[src/rtl/regfile_pkg.sv]
// Shared defaults and address helpers for the decode-stage register file.
package regfile_pkg;

  localparam int DEF_DATA_W = 32;
  localparam int DEF_ADDR_W = 5;
  localparam int MAX_ADDR_W = 32;

  // Callers widen their address to MAX_ADDR_W so one helper serves every ADDR_W.
  function automatic logic isZeroAddr(input logic [MAX_ADDR_W-1:0] addr,
                                      input logic                  zeroReg);
    return zeroReg && (addr == '0);
  endfunction

endpackage

[src/rtl/regfile_scoreboard.sv]
// Busy-bit scoreboard: tracks registers with an in-flight producer and
// answers hazard queries for every read port and the issue port.
module regfile_scoreboard
  import regfile_pkg::*;
#(
  parameter int ADDR_W   = DEF_ADDR_W,
  parameter int NUM_RD   = 2,
  parameter int ZERO_REG = 1,
  parameter int BYPASS   = 1
) (
  input  logic                     clk,
  input  logic                     rst_n,
  input  logic [NUM_RD*ADDR_W-1:0] rd_addr,
  output logic [NUM_RD-1:0]        rd_busy,
  input  logic                     wr_en,
  input  logic [ADDR_W-1:0]        wr_addr,
  input  logic                     iss_en,
  input  logic [ADDR_W-1:0]        iss_addr,
  output logic                     iss_ok,
  input  logic                     flush
);

  localparam int   DEPTH   = 1 << ADDR_W;
  localparam logic ZERO_EN = (ZERO_REG != 0);
  localparam logic BYP_EN  = (BYPASS != 0);

  logic [DEPTH-1:0] busy;
  logic             wrZero;
  logic             issZero;
  logic             issAccept;

  always_comb begin
    wrZero    = isZeroAddr(MAX_ADDR_W'(wr_addr), ZERO_EN);
    issZero   = isZeroAddr(MAX_ADDR_W'(iss_addr), ZERO_EN);
    // A writeback retiring the same register this cycle frees it for reuse.
    iss_ok    = issZero || !busy[iss_addr] || (wr_en && (wr_addr == iss_addr));
    issAccept = iss_en && iss_ok && !flush;
  end

  // Set is applied after clear so a same-cycle issue keeps the register busy.
  always_ff @(posedge clk or negedge rst_n) begin
    if (!rst_n) begin
      busy <= '0;
    end else if (flush) begin
      busy <= '0;
    end else begin
      if (wr_en && !wrZero)
        busy[wr_addr] <= 1'b0;
      if (issAccept && !issZero)
        busy[iss_addr] <= 1'b1;
    end
  end

  for (genvar k = 0; k < NUM_RD; k++) begin : gRdBusy
    logic [ADDR_W-1:0] rdAddr;
    logic              rdZero;
    logic              wrHit;
    assign rdAddr     = rd_addr[k*ADDR_W +: ADDR_W];
    assign rdZero     = isZeroAddr(MAX_ADDR_W'(rdAddr), ZERO_EN);
    assign wrHit      = BYP_EN && wr_en && (wr_addr == rdAddr);
    assign rd_busy[k] = !rdZero && busy[rdAddr] && !wrHit;
  end

endmodule

[src/rtl/regfile_sb.sv]
// Parametrised register file with N bypassed read ports, optional hard-wired
// zero register and an integrated busy scoreboard for RAW/WAW detection.
module regfile_sb
  import regfile_pkg::*;
#(
  parameter int DATA_W   = DEF_DATA_W,
  parameter int ADDR_W   = DEF_ADDR_W,
  parameter int NUM_RD   = 2,
  parameter int ZERO_REG = 1,
  parameter int BYPASS   = 1
) (
  input  logic                     clk,
  input  logic                     rst_n,
  input  logic [NUM_RD*ADDR_W-1:0] rd_addr,
  output logic [NUM_RD*DATA_W-1:0] rd_data,
  output logic [NUM_RD-1:0]        rd_busy,
  input  logic                     wr_en,
  input  logic [ADDR_W-1:0]        wr_addr,
  input  logic [DATA_W-1:0]        wr_data,
  input  logic                     iss_en,
  input  logic [ADDR_W-1:0]        iss_addr,
  output logic                     iss_ok,
  input  logic                     flush
);

  localparam int   DEPTH   = 1 << ADDR_W;
  localparam logic ZERO_EN = (ZERO_REG != 0);
  localparam logic BYP_EN  = (BYPASS != 0);

  logic [DATA_W-1:0] regs [DEPTH];
  logic              wrZero;

  assign wrZero = isZeroAddr(MAX_ADDR_W'(wr_addr), ZERO_EN);

  // Data is cleared on reset too: a mid-run reset must discard all contents.
  always_ff @(posedge clk or negedge rst_n) begin
    if (!rst_n) begin
      for (int i = 0; i < DEPTH; i++)
        regs[i] <= '0;
    end else if (wr_en && !wrZero) begin
      regs[wr_addr] <= wr_data;
    end
  end

  for (genvar k = 0; k < NUM_RD; k++) begin : gRdPort
    logic [ADDR_W-1:0] rdAddr;
    logic              rdZero;
    logic              wrHit;
    assign rdAddr = rd_addr[k*ADDR_W +: ADDR_W];
    assign rdZero = isZeroAddr(MAX_ADDR_W'(rdAddr), ZERO_EN);
    assign wrHit  = BYP_EN && wr_en && (wr_addr == rdAddr);

    always_comb begin
      rd_data[k*DATA_W +: DATA_W] = regs[rdAddr];
      if (rdZero)
        rd_data[k*DATA_W +: DATA_W] = '0;
      else if (wrHit)
        rd_data[k*DATA_W +: DATA_W] = wr_data;
    end
  end

  regfile_scoreboard #(
    .ADDR_W  (ADDR_W),
    .NUM_RD  (NUM_RD),
    .ZERO_REG(ZERO_REG),
    .BYPASS  (BYPASS)
  ) uScoreboard (
    .clk     (clk),
    .rst_n   (rst_n),
    .rd_addr (rd_addr),
    .rd_busy (rd_busy),
    .wr_en   (wr_en),
    .wr_addr (wr_addr),
    .iss_en  (iss_en),
    .iss_addr(iss_addr),
    .iss_ok  (iss_ok),
    .flush   (flush)
  );

endmodule
[config.mk]
export PLATFORM = ihp-sg13g2
export DESIGN_NAME = regfile_sb
export DESIGN_NICKNAME = d
export VERILOG_FILES = /design/src/rtl/regfile_pkg.sv /design/src/rtl/regfile_scoreboard.sv /design/src/rtl/regfile_sb.sv
export SDC_FILE = /design/constraint.sdc
export NUM_CORES = 2
export LEC_CHECK = 0
export BUFFER_PORTS_ARGS = -buffer_cell sg13g2_buf_1
export CORE_AREA = 18 18 541 387
export DETAILED_ROUTE_END_ITERATION = 16
export DIE_AREA = 0 0 559 405
export PLACE_DENSITY_LB_ADDON = 0.05
export SYNTH_ARGS = -nofsm -noshare
export SYNTH_HDL_FRONTEND = slang
export SYNTH_SLANG_ARGS = --single-unit
[constraint.sdc]
create_clock -name clk -period 1.7 [get_ports clk]
set_clock_uncertainty 0.15 [all_clocks]
set_input_delay 0.34 -clock clk [delete_from_list [all_inputs] [get_ports clk]]
set_output_delay 0.34 -clock clk [all_outputs]
set_load 0.01 [all_outputs]
# After elaboration in Yosys (flattened, before gate mapping)
# Index checks and enable logic that the tools add are counted.
# W data, S select, Z words.
[classes]
n_lt_le_gt_ge = 10
n_eq_ne = 3
n_mux = 27
n_bitwise = 6
reduce_logical = 28
[ops]
columns = ["operator", "count"]
rows = [
  ["$bwmux W1024", 1],
  ["$mux W32", 13],
  ["$bmux W32 S5", 2],
  ["$demux W32 S5", 1],
  ["$and A32 B32 Y32", 1],
  ["$not A32 Y32", 1],
  ["$or A32 B32 Y32", 1],
  ["$lt A5 B6 Y1 const B", 4],
  ["$logic_not A5 Y1", 4],
  ["$ge A6 B6 Y1 const B", 3],
  ["$not A5 Y6", 3],
  ["$bmux W1 S5", 3],
  ["$eq A5 B5 Y1", 3],
  ["$logic_and A1 B1 Y1", 14],
  ["$demux W1 S5", 2],
  ["$ge A5 B1 Y1 const B", 2],
  ["$logic_not A1 Y1", 8],
  ["$lt A6 B1 Y1 const B", 1],
  ["$mux W1", 5],
  ["$logic_or A1 B1 Y1", 2],
]
[word_totals]
register_bits = 1056
inputBits = 57
output_inout_bits = 67
word_cells = 107

# Longest topological paths before layout
[logic_depth]
word_depth = 11
mapped_depth = 12
mapped_depth_nobuf = 6

# Cells and area by module
# Synthesis repeated with hierarchy kept, for this count alone.
[hier_totals]
hier_cells = 4335
area_unflattened_um2 = 108196.4
[by_module_without_submodules]
columns = ["module", "instances", "cells_per_inst", "area_per_inst_um2", "seq_area_each_um2"]
rows = [
  ["regfile_sb", 1, 4032, 103314.0, 48596.9],
  ["regfile_scoreboard", 1, 303, 4882.4, 1567.6],
]

# Worst setup path before layout
# Ideal clock, no wire load.
[synth_path]
path_type = "input -> output"
startpoint = "in rd_addr[7]"
endpoint = "out rd_data[41]"
arrival_ns = 1.304
required_time_ns = 1.210
setup_slack_ns = -0.094
stages = 8
path_buffers = 3
path_cell_list = "buf_8 > buf_4 > buf_4 > mux4_1 > mux4_1 > nand2b_1 > a22oi_1 > inv_1"
[synth_via]
elab_chain_cells = 6
elab_cells_between_ends = 9
cone_classes = "1 x eq/ne; 5 x mux; 1 x bitwise; 2 x reduce/logical"
[synth_lines]
columns = ["element", "line_no", "source"]
rows = [
  ["start: declaration", "regfile_sb.sv:14", "input logic [NUM_RD*ADDR_W-1:0] rd_addr,"],
  ["$not A5 Y6 (implied by the code)", "regfile_sb.sv:54", "rd_data[k*DATA_W +: DATA_W] = regs[rdAddr];"],
  ["$bmux W32 S5", "regfile_sb.sv:54", ""],
  ["$mux W32 (implied by the code) (2 in series)", "regfile_sb.sv:54", ""],
  ["$mux W32", "regfile_sb.sv:57", "else if (wrHit)"],
  ["$mux W32 (*)", "regfile_sb.sv:55", "if (rdZero)"],
  ["end: declaration", "regfile_sb.sv:15", "output logic [NUM_RD*DATA_W-1:0] rd_data,"],
]
# Every way passes the cells marked *; elsewhere a longest branch is shown, timed or not. The select of a mux whose other input is x is not followed.

# Worst setup path after layout
[layout_path]
startpoint = "in rd_addr[8]"
endpoint = "out rd_data[32]"
# The elaborated chain is that of the path after synthesis.

==> results by group <==
Timing
  • Fin worst setup slack: -0.487 ns
  • Max-fanout violation count: 1
  • Final Cycle Share: 1.29
  • Fin. Hold Viols: 0
  • Min Tclk post-route: 2.19 ns
  • Slew @ Worst Pin: 0.486 ns
  • Relative slew slack: 0.806
  • RSZ-0062 raised after global routing: true
  • Final setup vio count: 67
  • Fin. max-slew vios: 0
  • Min Hold Slack: 0.106 ns
  • FMAX: 457 MHz

Die
  • Die ar.: 0.226 mm²
  • Count of boundary I/O pins: 124
  • CORE AREA: 0.192 mm²
  • Die W: 559 µm
  • DIE HEIGHT: 405 µm
  • Initial Utilization: 0.546
  • Row count: 97
  • TAP cells: 0

Drt
  • Per-cell routed wire length: 55.7 µm
  • WL final: 289000 µm
  • DRC viols: 0
  • Total number of vias: 41.3k
  • WL Metal2: 136000 µm
  • Via/cell ratio: 7.95
  • Iter 0 DRT Violations: 2750
  • DR pass1 iterations: 5
  • Antenna Nets Post-Route: 0
  • Max Used Layer: Metal5
  • WL Metal3: 141000 µm
  • DR WL Metal4: 11200 µm

Critical path
  • Worst r2r dst: uScoreboard.busy[11]
  • Max incr delay on CP: 0.25 ns
  • Critical Path Fanout Max: 4
  • Slowest-stage cell, CP: nor4_2
  • Reg2Reg Depth: 10
  • Setup CP Type: input pin to primary output
  • Critical-path cell list: buf_16 > buf_8 > xnor2_1 > nand4_1 > buf_4 > o21ai_1 > buf_4 > buf_16 > nor4_2 > buf_2 > a22oi_1 > inv_1 > buf_2
  • WP data required: 1.21 ns
  • End point of the critical path: rd_data[32]
  • Register-to-register setup slack: 0.14 ns
  • Critical R2R Launch: uScoreboard.busy[26]
  • Critical Path End Type: primary output
  • Crit path from: rd_addr[8]
  • Startpoint types: input pin
  • Critical Path AT: 1.70 ns

Place
  • Global placement routability congestion: 0.524
  • Post-DP HPWL: 218000 µm
  • Placed cell areas: 0.116 mm²
  • Dpl cells: 4904
  • Port Buffer Count: 123
  • Place WS: -0.851 ns

Pwr
  • Static leakage: 5230 nW
  • Internal power: 60.7 mW
  • Switching share of power: 0.192
  • Gate power share: 0.148
  • Switching power of the nets: 14.4 mW
  • Part of the power in registers: 0.547
  • Clock power frac: 0.305
  • Power Density: 575 mW/mm²
  • VDD IR-drop max: 8.91 mV

Global routing
  • Initial antenna violation count: 0
  • Gr usage total: 0.160
  • GRT overflow: 0
  • Vias in the first global route: 43.4k
  • First-pass GRT wire length: 404000 µm
  • Largest net degree at the start of global routing: 17

Synth
  • Syn Nets: 4097
  • Commonest cells post-synth: mux2_1, dfrbpq_1, mux4_1, buf_1, nor2_1
  • Top-area cell type share of the netlist area: 0.479
  • Top area cells in the synthesized netlist: dfrbpq_1, mux2_1, mux4_1
  • Ys Warns: 1
  • Syn avg cell area: 25.9 µm²
  • Library cells used by synthesis: 39
  • Synthesized instance count: 4040
  • Flops & latches, synth: 1024
  • Mapped cell area: 0.105 mm²
  • Xor and xnor area share after synthesis: 0.00208
  • Post-synthesis simple-gate area fraction: 0.0411
  • Count leader, synth: mux2_1
  • Mux share of post-synthesis cell area: 0.373
  • Post-synth top area cell: dfrbpq_1
  • Sequential fraction of the synthesis area: 0.479
  • Complex-gate fraction of the synthesized area: 0.0332
  • Most frequently used flop master after synthesis: dfrbpq_1
  • Main combinational cell family by area after synthesis: multiplexers

Clocking
  • Clock sinks: 1024
  • Root Buffer: buf_16
  • CTS tree: built
  • CTS H-tree lvls: 5
  • Latest clock arrival within the worst-skew pair: 0.42 ns
  • Clock Tree Buf Depth: 4
  • Worst-path clk slew: 0.02 ns
  • CTS Buf Count: 177

Layout
  • Antenna fix cells: 0
  • Fin nets: 5253
  • Design area: 0.131 mm²
  • Fin cells: 5194
  • Area growth syn-to-layout: 24.8%
  • Share of layout cells above drive strength 1: 0.256

Status
  • Status: complete, but fails checks
  • Failing checks: max-fanout violations, negative setup slack

Hold path
  • Worst hold path class: input pin to register

Run
  • Max Cap Viol: 0
## area by class of cell
class / instances / area (µm²)
Fill cell: 7641 / 61000
Sequential cell: 1024 / 50300
Multi-Input combinational cell: 2446 / 47900
Timing Repair Buffer: 1498 / 24100
Clock buffer: 177 / 8030
Inverter: 49 / 299
## worst max-delay path: cells and delay by family
kind | cells | cell delay [ns]
buffers and inverters | 8 | 0.80
AND/OR/NAND/NOR | 2 | 0.30
AO/OA/AOI/OAI | 2 | 0.18
XOR/XNOR | 1 | 0.08
## logic make-up (layout without fill, tap and decap cells)
| logic type | after synthesis | count (layout) |
|---|---|---|
| buffers and inverters | 570 | 1724 |
| and+or+nand+nor | 498 | 498 |
| DFF | 1024 | 1024 |
| AOI/OAI and AO/OA | 323 | 323 |
| xor gates and xnor gates | 15 | 15 |
| muxes | 1610 | 1610 |
## worst min path at each step
stage / startpoint / to / slack (ns) / cells past startpoint
finish: wr_data[31] / regs[511] / 0.11 / 2
global route: wr_data[27] / regs[635] / 0.009 / 2
CTS: wr_data[27] / regs[635] / 0.007 / 2
detailed placement: uScoreboard.busy[0] / uScoreboard.busy[0] / 0.17 / 1
global placement: uScoreboard.busy[0] / uScoreboard.busy[0] / 0.16 / 1
floorplan: uScoreboard.busy[0] / uScoreboard.busy[0] / 0.12 / 1
## power groups by stage
stage	clock network (mW)	registers [mW]	logic (mW)
final	22.9	41.1	11.1
after global routing	23.7	41.3	11.7
after CTS	22.8	40.9	10.8
after detailed placement	0	41.1	10.1
after global placement	0	40.8	9.93
after floorplan	0	40.2	7.14
## per-layer routing
layer / track usage / up-vias
Metal5: 0.00141 / -
Metal4: 0.00892 / 55
Metal3: 0.282 / 1407
Metal2: 0.353 / 20900
Metal1: - / 18900
## state kept, by name, indices dropped and copies added (netlist names)
| name | cells |
|---|---|
| regs | 992 |
| uScoreboard.busy | 32 |
## stage by stage
| stage | power, mW | util | TNS (ns) |
|---|---|---|---|
| floorplan | 47.3 | - | -0.235 |
| global placement | 50.7 | 0.607 | -259.06 |
| detailed placement | 51.2 | 0.607 | -262.44 |
| CTS | 74.5 | 0.673 | -26.31 |
| global route | 76.8 | 0.682 | -29.73 |
| finish | 75.1 | 0.682 | -23.65 |
## placed cells by master (no fill, tap or decap), types with 18 or more instances in the layout
cell	instances
a21oi_2	28
nor2_2	31
nand3_1	36
a221oi_1	63
dfrbpq_2	80
a21oi_1	19
buf_16	342
nand2b_1	72
nor2b_1	40
mux4_1	494
buf_8	318
nand2_1	57
buf_2	279
dfrbpq_1	944
inv_1	39
buf_4	149
mux2_1	1111
nand2_2	18
nor4_2	37
o21ai_1	106
a22oi_1	103
buf_1	574
nor2_1	123
## timing repair
action                                  CTS  global route
pin swaps                               162           133
endpoints found under the setup margin   67            67
setup buffers                            82            59
hold buffers                             12             1
gates resized for setup                 535           175
endpoints found under the hold margin    22             3
cloned                                    0             0
(Power assumes the default switching activity.)
